`config.mk`:
```
export PLATFORM = ihp-sg13g2
export DESIGN_NAME = pwm_bank
export DESIGN_NICKNAME = d
export VERILOG_FILES = /design/src/rtl/pwm_bank.sv
export SDC_FILE = /design/constraint.sdc
export NUM_CORES = 1
export LEC_CHECK = 0
export ABC_AREA = 1
export ABC_CLOCK_PERIOD_IN_PS = 3500
export BUFFER_PORTS_ARGS = -buffer_cell sg13g2_buf_2
export CAP_MARGIN = 20
export CORE_AREA = 18 18 184 187
export DETAILED_ROUTE_END_ITERATION = 10
export DIE_AREA = 0 0 202 205
export HOLD_SLACK_MARGIN = 0.15
export PLACE_DENSITY = 0.8
export REMOVE_ABC_BUFFERS = 1
export SYNTH_ARGS = -nofsm -noshare
export SYNTH_HDL_FRONTEND = slang
export SYNTH_SLANG_ARGS = --single-unit
export TNS_END_PERCENT = 50
```
`constraint.sdc`:
```
create_clock -name clk -period 3.5 [get_ports clk]
set_clock_uncertainty 0.15 [all_clocks]
set_input_delay 0 -clock clk [delete_from_list [all_inputs] [get_ports clk]]
set_output_delay 0 -clock clk [all_outputs]
set_load 0.005 [all_outputs]
```
`src/rtl/pwm_bank.sv`:
```
// -----------------------------------------------------------------------------
// pwm_bank -- bank of CHANNELS PWM outputs sharing one period counter.
//
// Duty and period values are written into shadow registers. A commit request
// transfers every shadow into the active set on the next period boundary, so
// an output never shows a period built from a mix of old and new settings.
//
// Parameters
//   WIDTH    counter / duty / period width in bits (2..32)
//   CHANNELS number of PWM outputs (1..16)
//   CHW      channel-select width, >= ceil(log2(CHANNELS)), minimum 1
//
// Ports
//   clk      single clock, all state changes on the rising edge
//   reset    synchronous, active-high reset
//   wr_en    write strobe: wr_duty -> duty shadow[wr_chan]
//   wr_chan  channel index for the duty write (indices >= CHANNELS ignored)
//   wr_duty  duty value for the shadow write
//   per_en   write strobe: per_val -> period shadow
//   per_val  period value (counter runs 0..per_val inclusive)
//   commit   request a shadow->active transfer at the next boundary
//   out      registered PWM outputs, bit i = channel i
//   pending  high while a commit is waiting for a boundary
//   loaded   one-cycle pulse in the cycle after a transfer
// -----------------------------------------------------------------------------
module pwm_bank #(
  parameter int WIDTH    = 16,
  parameter int CHANNELS = 4,
  parameter int CHW      = 2
) (
  input  logic                clk,
  input  logic                reset,
  input  logic                wr_en,
  input  logic [CHW-1:0]      wr_chan,
  input  logic [WIDTH-1:0]    wr_duty,
  input  logic                per_en,
  input  logic [WIDTH-1:0]    per_val,
  input  logic                commit,
  output logic [CHANNELS-1:0] out,
  output logic                pending,
  output logic                loaded
);

  logic [WIDTH-1:0] cnt;
  logic [WIDTH-1:0] per_sh;
  logic [WIDTH-1:0] per_act;
  logic [WIDTH-1:0] duty_sh  [CHANNELS];
  logic [WIDTH-1:0] duty_act [CHANNELS];

  // Shadow contents as they will be after this edge. The transfer copies
  // these, so a shadow write landing on the transfer edge goes straight
  // through to the active set.
  logic [WIDTH-1:0] per_sh_nxt;
  logic [WIDTH-1:0] duty_sh_nxt [CHANNELS];

  logic boundary;
  logic transfer;

  // NOTE: every variable assigned in always_comb gets a default first, so no
  // path can leave it unassigned and infer a latch.
  always_comb begin
    per_sh_nxt = per_en ? per_val : per_sh;
    for (int i = 0; i < CHANNELS; i++) begin
      duty_sh_nxt[i] = duty_sh[i];
      // A channel index with no matching i simply writes nothing.
      if (wr_en && (wr_chan == CHW'(i))) duty_sh_nxt[i] = wr_duty;
    end
  end

  // With per_act == 0 the counter sits at 0 and every cycle is a boundary.
  assign boundary = (cnt == per_act);
  assign transfer = boundary && (pending || commit);

  // NOTE: sequential state uses non-blocking assignments only, so every
  // right-hand side below sees the pre-edge value regardless of order.
  always_ff @(posedge clk) begin
    if (reset) begin
      // NOTE: the shadow and active arrays are small register files with a
      // defined reset value, so they are cleared here rather than left as
      // uninitialised storage.
      cnt     <= '0;
      out     <= '0;
      pending <= 1'b0;
      loaded  <= 1'b0;
      per_sh  <= '1;
      per_act <= '1;
      for (int i = 0; i < CHANNELS; i++) begin
        duty_sh[i]  <= '0;
        duty_act[i] <= '0;
      end
    end else begin
      cnt <= boundary ? '0 : cnt + WIDTH'(1);

      // Pre-edge cnt against pre-edge duty: one cycle from cnt to out.
      for (int i = 0; i < CHANNELS; i++) begin
        out[i]     <= (cnt < duty_act[i]);
        duty_sh[i] <= duty_sh_nxt[i];
      end
      per_sh <= per_sh_nxt;

      // A commit arriving on a boundary transfers at once and never shows
      // up on pending; otherwise it is held until the boundary.
      pending <= !transfer && (pending || commit);
      loaded  <= transfer;

      if (transfer) begin
        per_act <= per_sh_nxt;
        for (int i = 0; i < CHANNELS; i++) duty_act[i] <= duty_sh_nxt[i];
      end
    end
  end

endmodule

```
==> results by stage, run 1 <==
Status:
- The flow ran to the end, but the final reports show violations.
- The checks that failed: max-fanout violations.

STA:
- The hold violation total from the final report was 0.
- The share of the clock period used by the worst path after layout is 0.644.
- The minimum clock period after layout is approximately 2.3 ns.
- The max-fanout violation count is 1.
- Setup violations remaining at the end of the flow were counted as 0.
- In the post-route analysis, the smallest setup slack over all paths is around 1.2 ns.
- The final-report max-slew violation count came to 0.
- The worst hold slack after final layout is 0.149 ns.
- For this run, the top clock speed supported by timing is about 440 MHz.
- The headroom to the max-slew limit is 0.911.
- The transition time of the tightest slew-check pin is ~0.22 ns.
- Adding up every negative setup slack in the final design gives 0 ns.
- Setup repair after global routing left no endpoint under its margin.

Clocking:
- The CTS buffer count is around 50.
- The later pin in the worst-skew pair is clocked with a latency of 0.37 ns.
- The clock-pin slew reported for the worst setup and hold paths after clock tree synthesis is 0.03 ns.
- TritonCTS built the clock tree.
- The number of levels in the clock H-tree is 5.
- The number of buffers on the longest clock path is 3.
- Clock tree synthesis found a total of between 150 and 200 sinks.
- The clock tree root buffer cell is buf_8.

Floorplan:
- For this floorplan the total number of well-tap instances is 0.
- The die covers a little over 40000 sq um.
- The initial utilization of the core area, before any placement, comes to 0.571.
- Pin placement for this block handled 45 I/O pins.
- The floorplan core area is 27500 sq um.
- From left edge to right edge, the die measures 202 um.
- The die is slightly above 200 um tall.
- The number of placement rows is 44.

Detailed routing:
- The DRC violation count after routing is 0.
- The final routed wire length divided by cell count is around 22 um.
- The iteration count of the initial detailed-routing pass is 5.
- Once detail routing completed, the nets flagged for antenna violations numbered 0.
- The detail-routed via count per cell is ~5.5.
- The via count of the routed design is around 7700.
- The wire length reported by the detailed router is just over 30000 um.
- The starting DRC count in detailed routing is 466.

Power and ir drop:
- The power density over the cells is 252 nW/um^2.
- The maximum resistive drop on vdd is 2960 uV.
- The reported leakage power is between 500 and 600 nW.

Synthesis:
- In this run, synthesis produced a sequential element count of roughly 180.
- The average instance in the mapped netlist occupies 15.5 sq um.
- Of the synthesized area, sequential elements account for 0.566.
- The distinct cell type count after synthesis is 32.
- The warning count from the yosys run is 1.
- The commonest cells after synthesis are dfrbpq_1 (182), inv_1 (173), nand2_1 (152), o21ai_1 (145), a21oi_1 (109).
- Yosys attributes the largest share of cell area to dfrbpq_1 (57%), o21ai_1 (8.4%), nand2_1 (7.0%), a21oi_1 (6.3%), inv_1 (6.0%).
- The netlist area before placement is roughly 16000 sq um.
- The most used standard cell by instance count after synthesis is dfrbpq_1.
- The most used flip-flop cell after synthesis is dfrbpq_1.
- Of the post-synthesis cell area, the dominant cell type holds 0.566.
- The cell count after synthesis is just over 1000.
- Of all cell types, the one taking the most synthesized area is dfrbpq_1.

Hold path:
- The startpoint of the most critical hold path is duty_sh[0][8].
- For hold timing, the worst endpoint is duty_sh[0][8].
- The worst hold path passes through 2 cells.
- The worst min-delay path class is reg -> reg.

Final layout:
- In the final layout, the share of cells above drive strength 1 is 0.0741.
- In the final design database the tool counted about 1400 nets.
- The number of inserted filler cells in the final layout is approximately 1100.
- The number of diodes is 0.
- The cell area after layout is approximately 21000 sq um.
- The layout overhead on the synthesized area is 30.3%.
- Once layout is complete, the cells apart from fillers number approximately 1400.

Place:
- After detailed placement, the design holds a cell count of about 1200.
- Detailed placement finished with a half-perimeter wire length of ~21000 um.
- The final weighted congestion of routability-driven global placement is 0.487.
- The cell area reported after detailed placement is 17300 sq um.
- The count of port buffers added during placement is 44.
- Timing analysis after detailed placement gives a worst setup slack of 1.25 ns.

Setup path:
- The depth of the worst register-to-register path is 13.
- STA classifies the critical path startpoint as a flip-flop.
- In this run the register-to-register setup slack is between 1 and 1.5 ns.
- The kind of critical path is reg -> reg.
- The data required time of the critical path is 3.60 ns.
- The worst register-to-register path ends at duty_act[3][5].
- The worst setup path is captured at a flip-flop.
- Data arrives at the worst endpoint at around 2.4 ns.
- The maximum fanout along the worst path is 8.
- The startpoint identified for the worst register-to-register timing path is cnt[11].

Global route:
- The total grt overflow is 0.
- The number of global-route vias before repair is 7782.
- The initial antenna violation count is 0.
- Entering global routing, the biggest net connects 17 pins.
- The first global-routing pass estimated 49500 um of wire.
- The all-layer global routing usage is 0.101.

Run:
- The max-capacitance violation count is 0.
## metal layers
metal,wire (um),GRT usage,vias to the layer above,part of all wire
Metal1,-,-,3989,-
Metal2,16300,0.267,3467,0.54
Metal3,13000,0.151,216,0.43
Metal4,1190,0.00185,2,0.039
Metal5,19,0,-,0.00062
## flip-flops by register name (all words and copies together) (netlist names)
signal,count
cnt,16
duty_sh,64
out,4
loaded,1
duty_act,64
pending,1
per_act,16
per_sh,16
## logic make-up after synthesis
| logic type | Yosys count | share of synthesized area |
|---|---|---|
| flip-flops | 182 | 0.566 |
| buffers and inverters | 237 | 0.104 |
| other | 1 | 0.000461 |
| AO/OA/AOI/OAI | 287 | 0.170 |
| XOR/XNOR | 13 | 0.0120 |
| AND/OR/NAND/NOR | 293 | 0.148 |
## final cells by class
class                           count  area, sq um  area share
Timing Repair Buffer              211         2550       0.124
Tie cell                          182         1320      0.0644
Clock inverter                     10         54.4     0.00265
Multi-Input combinational cell    593         5190       0.253
Clock buffer                       49         1500      0.0733
Sequential cell                   182         8920       0.435
Inverter                          177          985      0.0480
## repair_timing
action | CTS | global route
setup buffers | 0 | 0
hold buffers | 103 | 0
endpoints found under the hold margin | 179 | 0
resized for setup | 0 | 0
## where the power goes
group          total (W)  switching, W  internal (W)
sequential       0.00289     0.0000198       0.00287
combinational   0.000259      0.000136      0.000123
clock            0.00203      0.000663       0.00136
## stage by stage
step / power, W / utilization
2_1_floorplan: 0.00302 / -
3_3_place_gp: 0.00307 / 0.627
3_5_place_dp: 0.00308 / 0.627
4_1_cts: 0.00517 / 0.745
5_1_grt: 0.00531 / 0.745
6_report: 0.00518 / 0.745
## cells in the final DEF, fill, tap and decap left out, types with 20 or more instances in the layout
cell type,count
a21oi_1,109
a22oi_1,30
buf_1,64
buf_2,44
buf_8,33
dfrbpq_1,182
dlygate4sd3_1,103
inv_1,183
nand2_1,152
nor2_1,70
nor2b_1,20
o21ai_1,145
tiehi,182
## worst max-delay path by stage
| stage | from | cells past startpoint | slack [ns] | to |
|---|---|---|---|---|
| after floorplan | reset | 3 | 0.38 | duty_act[0][0] |
| after global placement | cnt[11] | 13 | 1.38 | duty_act[0][6] |
| after detailed placement | cnt[11] | 13 | 1.25 | duty_act[3][5] |
| after CTS | cnt[11] | 13 | 1.27 | duty_act[0][6] |
| after global routing | cnt[11] | 13 | 1.03 | duty_act[3][5] |
| final | cnt[11] | 13 | 1.24 | duty_act[3][5] |
## worst max-delay path, cell delays in order, from the launching register on
cell and delay (ns):
dfrbpq_1 0.20, buf_1 0.14, inv_1 0.10, a22oi_1 0.11
nand4_1 0.15, nor4_1 0.13, and2_1 0.13, nand2_1 0.09
nand2_1 0.12, buf_1 0.19, buf_1 0.17, buf_1 0.14
buf_1 0.20, o21ai_1 0.10
No activity file was read; power rests on OpenSTA's default activity.
==> run 2, diff against run 1 <==
==> config.mk (replaced) <==
export PLATFORM = ihp-sg13g2
export DESIGN_NAME = pwm_bank
export DESIGN_NICKNAME = d
export VERILOG_FILES = /design/src/rtl/pwm_bank.sv
export SDC_FILE = /design/constraint.sdc
export NUM_CORES = 1
export LEC_CHECK = 0
export ABC_AREA = 0
export ABC_CLOCK_PERIOD_IN_PS = 2050
export BUFFER_PORTS_ARGS = -buffer_cell sg13g2_buf_2
export CAP_MARGIN = 20
export CORE_AREA = 18 18 193 196
export DETAILED_ROUTE_END_ITERATION = 10
export DIE_AREA = 0 0 211 214
export HOLD_SLACK_MARGIN = 0.15
export PLACE_DENSITY = 0.78
export REMOVE_ABC_BUFFERS = 1
export SYNTH_ARGS = -nofsm -noshare
export SYNTH_HDL_FRONTEND = slang
export SYNTH_SLANG_ARGS = --single-unit
export TNS_END_PERCENT = 50
==> constraint.sdc (replaced) <==
create_clock -name clk -period 2.05 [get_ports clk]
set_clock_uncertainty 0.15 [all_clocks]
set_input_delay 0 -clock clk [delete_from_list [all_inputs] [get_ports clk]]
set_output_delay 0 -clock clk [all_outputs]
set_load 0.005 [all_outputs]
==> results by stage, run 2 <==
Detailed routing:
- The wire length reported by the detailed router came to 33400 um (was 30500 um).
- The iteration count of the initial detailed-routing pass is 5 (unchanged).
- The detail-routed via count per cell came to 5.66 (was 5.47).
- The amount of wire on Metal3 after detailed routing is 12900 um (was 13000 um).
- The starting DRC count in detailed routing is 627 (was 466).
- The final routed wire length divided by cell count came to 23.9 um (was 21.7 um).
- The DRC violation count after routing is 0 (unchanged).
- The remaining antenna violation count after routing came to 0 (unchanged).
- The post-route Metal2 wirelength is 18900 um (was 16300 um).
- The via count of the routed design is 7924 (was 7674).
- The Metal4 wire length is 1600 um (was 1190 um).

Power and ir drop:
- The maximum resistive drop on vdd is 6550 uV (was 2960 uV).
- The power density over the cells is 410 nW/um^2 (was 252 nW/um^2).
- The total power is 0.00869 W (was 0.00518 W).
- The reported leakage power is 714 nW (was 600 nW).

Clocking:
- The number of levels in the clock H-tree is 5 (unchanged).
- The total setup buffers inserted after CTS came to 0 (unchanged).
- The clock latency on the worst-skew pair was 0.38 ns (was 0.37 ns).
- The number of buffers on the longest clock path is 3 (unchanged).
- The clock tree from TritonCTS is done (unchanged).
- The CTS buffer count was 49 (unchanged).
- The number of clock sinks is 182 (unchanged).
- The clock tree root buffer cell is buf_8 (unchanged).
- The clock-pin slew reported for the worst setup and hold paths after clock tree synthesis is 0.03 ns (about the same).

Floorplan:
- The floorplan core area was 30400 sq um (was 27500 sq um).
- The number of placement rows is 46 (was 44).
- The horizontal die dimension is 211 um (was 202 um).
- The die area is 45200 sq um (was 41400 sq um).
- The starting density of the core is 0.542 (was 0.571).
- The boundary pin count is 45 (unchanged).
- The number of tapcells is 0 (unchanged).
- The vertical die dimension was 214 um (was 205 um).

Synthesis:
- Commonest cells in the netlist: nand2_1 (201), dfrbpq_1 (182), a21oi_1 (77), nand2b_1 (76), o21ai_1 (73) (was dfrbpq_1 (182), inv_1 (173), nand2_1 (152), o21ai_1 (145), a21oi_1 (109)).
- The mean area per synthesized cell was 16.5 sq um (was 15.5 sq um).
- The commonest register cell after synthesis is dfrbpq_1 (unchanged).
- The distinct cell type count after synthesis came to 32 (unchanged).
- The netlist area before placement was 16500 sq um (was 15700 sq um).
- Synth area leaders: dfrbpq_1 (54%), nand2_1 (8.9%), a21oi_1 (4.2%), nand2b_1 (4.2%), o21ai_1 (4.0%) (was dfrbpq_1 (57%), o21ai_1 (8.4%), nand2_1 (7.0%), a21oi_1 (6.3%), inv_1 (6.0%)).
- The cell taking the most area after synthesis is dfrbpq_1 (unchanged).
- The number of register bits inferred by synthesis is 182 (unchanged).
- The share of the synthesized area in the top cell type was 0.541 (was 0.566).
- The sequential area share after synthesis was 0.541 (was 0.566).
- The warning count from the yosys run was 1 (unchanged).
- The most used standard cell by instance count after synthesis is nand2_1 (was dfrbpq_1).
- The cell count after synthesis came to 1001 (was 1013).

Setup path:
- The category of the worst setup path launch point is a primary input (was flip-flop).
- The highest cell delay on the worst timing path is 0.39 ns (was 0.20 ns).
- The number of buffers and inverters on the critical path is 5 (was 6).
- The launch point of the worst path is wr_en (was cnt[11]).
- The data required time of the critical path came to 2.16 ns (was 3.60 ns).
- The worst flop-to-flop path endpoint is duty_act[2][14] (was duty_act[3][5]).
- The maximum fanout along the worst path is 7 (was 8).
- The slack of the worst reg-to-reg path is 0.28 ns (was 1.24 ns).
- The capturing element type of the critical path was a flip-flop (unchanged).
- The kind of critical path is in -> reg (was reg -> reg).
- The worst reg2reg path startpoint is cnt[15] (was cnt[11]).
- Ordered list of cells on the worst path: dlygate4sd3_1 > buf_2 > nor2b_1 > nor2b_2 > buf_1 > nand2_1 > dlygate4sd3_1 > a21oi_1 > dlygate4sd3_1 (was buf_1 > inv_1 > a22oi_1 > nand4_1 > nor4_1 > and2_1 > nand2_1 > nand2_1 > buf_1 > buf_1 > buf_1 > buf_1 > o21ai_1).
- The master of the slowest instance on the critical path is dlygate4sd3_1 (was dfrbpq_1).
- The instance count on the critical path is 9 (was 13).
- The library cell appearing most often on the critical path is dlygate4sd3_1 (was buf_1).
- The depth of the worst register-to-register path is 8 (was 13).
- The cell class contributing the biggest share of worst-path delay is buffers and inverters (unchanged).
- The signal arrival time at the worst endpoint is 2.02 ns (was 2.35 ns).

Status:
- Violated checks: max-fanout violations (unchanged).
- Outcome: complete, but fails checks (unchanged).

Hold path:
- The worst min-delay path endpoint is duty_act[2][0] (was duty_sh[0][8]).
- The worst hold path cell count is 2 (unchanged).
- The worst min-delay path class was reg -> reg (unchanged).
- The startpoint of the most critical hold path is duty_act[2][0] (was duty_sh[0][8]).

STA:
- The headroom to the max-slew limit is 0.904 (was 0.911).
- The hold violation total from the final report is 0 (unchanged).
- The highest attainable clock frequency is roughly 520 MHz.
- The setup-violating endpoint count in the final report came to 0 (unchanged).
- The final-report max-slew violation count is 0 (unchanged).
- The worst path in the final design needs a cycle of 1.90 ns, including I/O delays and setup.
- The max-fanout violation count is 1 (unchanged).
- Setup repair after global routing missed its margin: false (unchanged).
- The accumulated negative setup slack came to 0 ns (unchanged).
- Dividing the final minimum period by the clock period gives 0.929.
- The transition time of the tightest slew-check pin is 0.242 ns (was 0.222 ns).
- The smallest setup slack after layout came to 0.145 ns (was 1.24 ns).

Final layout:
- The number of inserted filler cells in the final layout came to 1405 (was 1132).
- Most frequent cells in the layout: nand2_1 (201), dfrbpq_1 (182), tiehi (182) (was inv_1 (183), dfrbpq_1 (182), tiehi (182)).
- The fraction of layout instances using a drive strength above 1 was 0.0736 (was 0.0741).
- The most common cell after layout, fill and taps aside is nand2_1 (was inv_1).
- The layout overhead on the synthesized area is 28.7% (was 30.3%).
- Biggest registers after layout: duty_act (64), duty_sh (64) (unchanged).
- The number of nets in the layout is 1431 (was 1435).
- The final cell count without fillers came to 1400 (was 1404).
- The number of diodes is 0 (unchanged).

Place:
- The cell total after placement is 1245 (was 1242).
- The count of port buffers added during placement is 44 (unchanged).
- The post-DP HPWL is 23600 um (was 21300 um).
- The pre-CTS setup slack is 0.314 ns (was 1.25 ns).
- The final weighted congestion of routability-driven global placement is 0.485 (was 0.487).

Global route:
- The all-layer global routing usage is 0.101 (about the same).
- The largest net degree at the start of global routing was 17 (unchanged).
- The total grt overflow is 0 (unchanged).
- The initial antenna violation count is 0 (unchanged).
- The number of global-route vias before repair is 7975 (was 7782).
- The global-route wire length before repair is 53100 um (was 49500 um).

Run:
- The max-capacitance violation count came to 0 (unchanged).
==> run 2: changes by cell type after synthesis, moves of 32 or more <==
cell | previous run | this run
nor3_1 | 17 | 62
nand2_1 | 152 | 201
o21ai_1 | 145 | 73
nand2b_1 | 2 | 76
inv_1 | 173 | 30
a21oi_1 | 109 | 77
==> run 2: worst reg2reg max path, delay by kind of cell, from the launching register on <==
| kind | cells | stage delay [ns] |
|---|---|---|
| AOI/OAI and AO/OA | 1 | 0.09 |
| xor gates and xnor gates | 1 | 0.13 |
| buffers and inverters | 3 | 0.48 |
| DFF | 1 | 0.28 |
| and+or+nand+nor | 3 | 0.51 |
==> run 2: cell type report <==
class / instances / area (sq um) / share of cell area
Inverter: 30 / 163 / 0.00770
Tie cell: 182 / 1320 / 0.0623
Clock inverter: 10 / 54.4 / 0.00257
Clock buffer: 49 / 1500 / 0.0709
Sequential cell: 182 / 8920 / 0.420
Multi-Input combinational cell: 713 / 6590 / 0.311
Timing Repair Buffer: 234 / 2660 / 0.125
==> run 2: timing repair <==
item	CTS	global route
endpoints found under the setup margin	0	1
hold buffers	96	0
resized for setup	0	1
hold endpoints to repair	165	0
==> run 2: stage by stage <==
step | utilization | instance area (sq um) | hold WS [ns]
floorplan | - | 17000 | -0.0942
global placement | 0.595 | 18100 | 0.0703
detailed placement | 0.595 | 18100 | 0.0721
CTS | 0.698 | 21200 | 0.153
global route | 0.698 | 21200 | 0.172
finish | 0.698 | 21200 | 0.152
==> run 2: worst max-delay path by stage <==
stage | endpoint | slack [ns]
after CTS | duty_sh[0][0] | 0.09
after global placement | cnt[15] | 0.37
after floorplan | duty_act[0][10] | -1.26
after global routing | duty_sh[0][0] | 0.05
after detailed placement | cnt[15] | 0.31
final | duty_sh[0][0] | 0.15
==> run 2: where the power goes <==
group          switching, W  internal [W]
Combinational      0.000193      0.000199
Sequential        0.0000132       0.00481
Clock               0.00114       0.00233
Total               0.00135       0.00734
==> run 2: cells by family after synthesis <==
group,share of synthesized area
buf+inv,0.0586
other cells,0.000441
flops,0.541
mux,0.0176
simple gates,0.235
xor+xnor,0.0344
compound gates,0.113
==> run 2: metal layers <==
layer / share of wire / GRT usage / up-vias
Metal3: 0.39 / 0.137 / 245
Metal1: - / - / 4090
Metal5: 0 / 0 / -
Metal2: 0.57 / 0.285 / 3589
Metal4: 0.048 / 0.00209 / 0
==> run 3, diff against run 2 <==
--- a/config.mk
+++ b/config.mk
@@ -13,7 +13,7 @@
 export DETAILED_ROUTE_END_ITERATION = 10
 export DIE_AREA = 0 0 211 214
 export HOLD_SLACK_MARGIN = 0.15
-export PLACE_DENSITY = 0.78
+export PLACE_DENSITY = 0.77
 export REMOVE_ABC_BUFFERS = 1
 export SYNTH_ARGS = -nofsm -noshare
 export SYNTH_HDL_FRONTEND = slang
==> results by stage, run 3 (synthesis gave the netlist of run 2 again) <==
Clocking:
- The number of levels in the clock H-tree is 5 (unchanged).
- The total setup buffers inserted after CTS is 0 (unchanged).
- The clock tree root buffer cell is buf_8 (unchanged).
- The clock tree from TritonCTS is done (unchanged).
- The CTS buffer count is 49 (unchanged).
- The number of buffers on the longest clock path is 3 (unchanged).
- The number of clock sinks is 182 (unchanged).
- The clock-pin slew reported for the worst setup and hold paths after clock tree synthesis is 0.03 ns (about the same).
- The clock latency on the worst-skew pair is 0.39 ns (was 0.38 ns).

STA:
- The share of the clock period used by the worst path after layout was 0.891 (was 0.929).
- The transition time of the tightest slew-check pin is 0.513 ns (was 0.242 ns).
- The setup-violating endpoint count in the final report came to 0 (unchanged).
- The minimum clock period after layout came to 1.83 ns (was 1.90 ns).
- Setup repair after global routing missed its margin: false (unchanged).
- The max-fanout violation count is 1 (unchanged).
- The highest attainable clock frequency is 547 MHz (was 525 MHz).
- The hold violation total from the final report is 0 (unchanged).
- The final-report max-slew violation count is 0 (unchanged).
- The headroom to the max-slew limit is 0.795 (was 0.904).
- The accumulated negative setup slack came to 0 ns (unchanged).

Setup path:
- The library cell appearing most often on the critical path is dlygate4sd3_1 (unchanged).
- The category of the worst setup path launch point is a primary input (unchanged).
- The signal arrival time at the worst endpoint is 1.94 ns (was 2.02 ns).
- The kind of critical path is in -> reg (unchanged).
- The master of the slowest instance on the critical path is dlygate4sd3_1 (unchanged).
- The maximum fanout along the worst path is 7 (unchanged).
- The cell class contributing the biggest share of worst-path delay is buffers and inverters (unchanged).
- The highest cell delay on the worst timing path is 0.40 ns (was 0.39 ns).
- The number of buffers and inverters on the critical path is 4 (was 5).
- The data required time of the critical path is 2.16 ns (about the same).
- Ordered list of cells on the worst path: dlygate4sd3_1 > buf_2 > nor2b_1 > nor2b_2 > nand2_1 > dlygate4sd3_1 > a21oi_1 > dlygate4sd3_1 > nand2_1 > o21ai_1 (was dlygate4sd3_1 > buf_2 > nor2b_1 > nor2b_2 > buf_1 > nand2_1 > dlygate4sd3_1 > a21oi_1 > dlygate4sd3_1).
- The capturing element type of the critical path is a flip-flop (unchanged).

Status:
- Outcome: complete, but fails checks (unchanged).
- Violated checks: max-fanout violations (unchanged).

Final layout:
- The number of nets in the layout was 1431 (unchanged).
- The fraction of layout instances using a drive strength above 1 came to 0.0779 (was 0.0736).
- The number of diodes came to 0 (unchanged).
- The number of inserted filler cells in the final layout is 1355 (was 1405).
- Most frequent cells in the layout: nand2_1 (201), dfrbpq_1 (182), tiehi (182) (unchanged).
- Biggest registers after layout: duty_act (64), duty_sh (64) (unchanged).
- The final core utilization came to 0.702 (was 0.698).
- The layout overhead on the synthesized area is 29.4% (was 28.7%).
- The most common cell after layout, fill and taps aside is nand2_1 (unchanged).

Detailed routing:
- The via count of the routed design is 7853 (was 7924).
- The wire length reported by the detailed router is 33400 um (about the same).
- The iteration count of the initial detailed-routing pass was 5 (unchanged).
- The post-route Metal2 wirelength was 18600 um (was 18900 um).
- The highest metal layer with signal wires is Metal5 (was Metal4).
- The amount of wire on Metal3 after detailed routing was 13300 um (was 12900 um).
- The detail-routed via count per cell is 5.61 (was 5.66).
- The remaining antenna violation count after routing is 0 (unchanged).
- The Metal4 wire length is 1420 um (was 1600 um).
- The DRC violation count after routing is 0 (unchanged).
- The final routed wire length divided by cell count was 23.9 um (about the same).
- The starting DRC count in detailed routing is 405 (was 627).

Power and ir drop:
- The power density over the cells was 408 nW/um^2 (was 410 nW/um^2).
- The reported leakage power is 719 nW (was 714 nW).
- The maximum resistive drop on vdd is 8900 uV (was 6550 uV).

Run:
- The max-capacitance violation count is 0 (unchanged).

Global route:
- The initial antenna violation count was 0 (unchanged).
- The global-route wire length before repair came to 52900 um (was 53100 um).
- The total grt overflow was 0 (unchanged).
- The largest net degree at the start of global routing was 17 (unchanged).
- The all-layer global routing usage is 0.100 (was 0.101).
- The number of global-route vias before repair is 7972 (was 7975).

Hold path:
- The worst min-delay path class is reg -> reg (unchanged).

Floorplan:
- The boundary pin count is 45 (unchanged).
- The number of placement rows is 46 (unchanged).
- The vertical die dimension is 214 um (unchanged).
- The die area is 45200 sq um (unchanged).
- The floorplan core area is 30400 sq um (unchanged).
- The number of tapcells was 0 (unchanged).
- The starting density of the core came to 0.542 (unchanged).
- The horizontal die dimension is 211 um (unchanged).

Place:
- The final weighted congestion of routability-driven global placement is 0.486 (was 0.485).
- The post-DP HPWL is 23600 um (about the same).
- The count of port buffers added during placement is 44 (unchanged).
-- run 3: cell type report --
type | count | area (sq um) | share of cell area
timing repair buffer | 234 | 2770 | 0.130
multi-input combinational | 713 | 6590 | 0.309
sequential | 182 | 8920 | 0.418
inverter | 30 | 163 | 0.00766
tie | 182 | 1320 | 0.0620
clock buffer | 49 | 1500 | 0.0706
clock inverter | 10 | 54.4 | 0.00255
-- run 3: path summary, 6_finish.rpt --
kind / start / endpoint / slack [ns] / cells past startpoint
min reg2reg: duty_act[2][0] / duty_act[2][0] / 0.15 / 2
max reg2reg: cnt[15] / per_act[1] / 0.23 / 8
min: duty_act[2][0] / duty_act[2][0] / 0.15 / 2
max: wr_en / duty_act[0][15] / 0.22 / 10
-- run 3: per-layer routing --
metal / track usage / up-vias
Metal2: 0.275 / 3568
Metal3: 0.140 / 199
Metal4: 0.00408 / 4
Metal5: 0 / -
Metal1: - / 4082
-- run 3: through the flow --
| step | total power (W) | hold slack [ns] | cells | cell area [sq um] | worst slack (ns) |
|---|---|---|---|---|---|
| finish | 0.00870 | 0.153 | 1400 | 21300 | 0.223 |
| global route | 0.00892 | 0.166 | 1400 | 21300 | 0.0304 |
| CTS | 0.00870 | 0.150 | 1399 | 21300 | 0.138 |
| detailed placement | 0.00512 | 0.0734 | 1241 | 18100 | 0.310 |
| global placement | 0.00512 | 0.0667 | 1241 | 18100 | 0.384 |
| floorplan | 0.00500 | -0.0942 | 1107 | 17000 | -1.26 |
-- run 3: report_power, final --
group / total (W) / internal, W / switching (W)
clock network: 0.00349 / 0.00233 / 0.00116
registers: 0.00482 / 0.00481 / 0.0000136
logic: 0.000392 / 0.000203 / 0.000189
-- run 3: timing repair --
action	CTS	global route
setup endpoints to repair	0	1
hold buffers	99	1
hold endpoints to repair	172	2
gates resized for setup	0	1
-- run 3: worst reg2reg max path: cells and delay by family, from the launching register on --
family                 cells  stage delay [ns]
buffers and inverters      2             0.40
flip-flops                 1             0.27
XOR/XNOR                   1             0.13
AND/OR/NAND/NOR            5             0.74
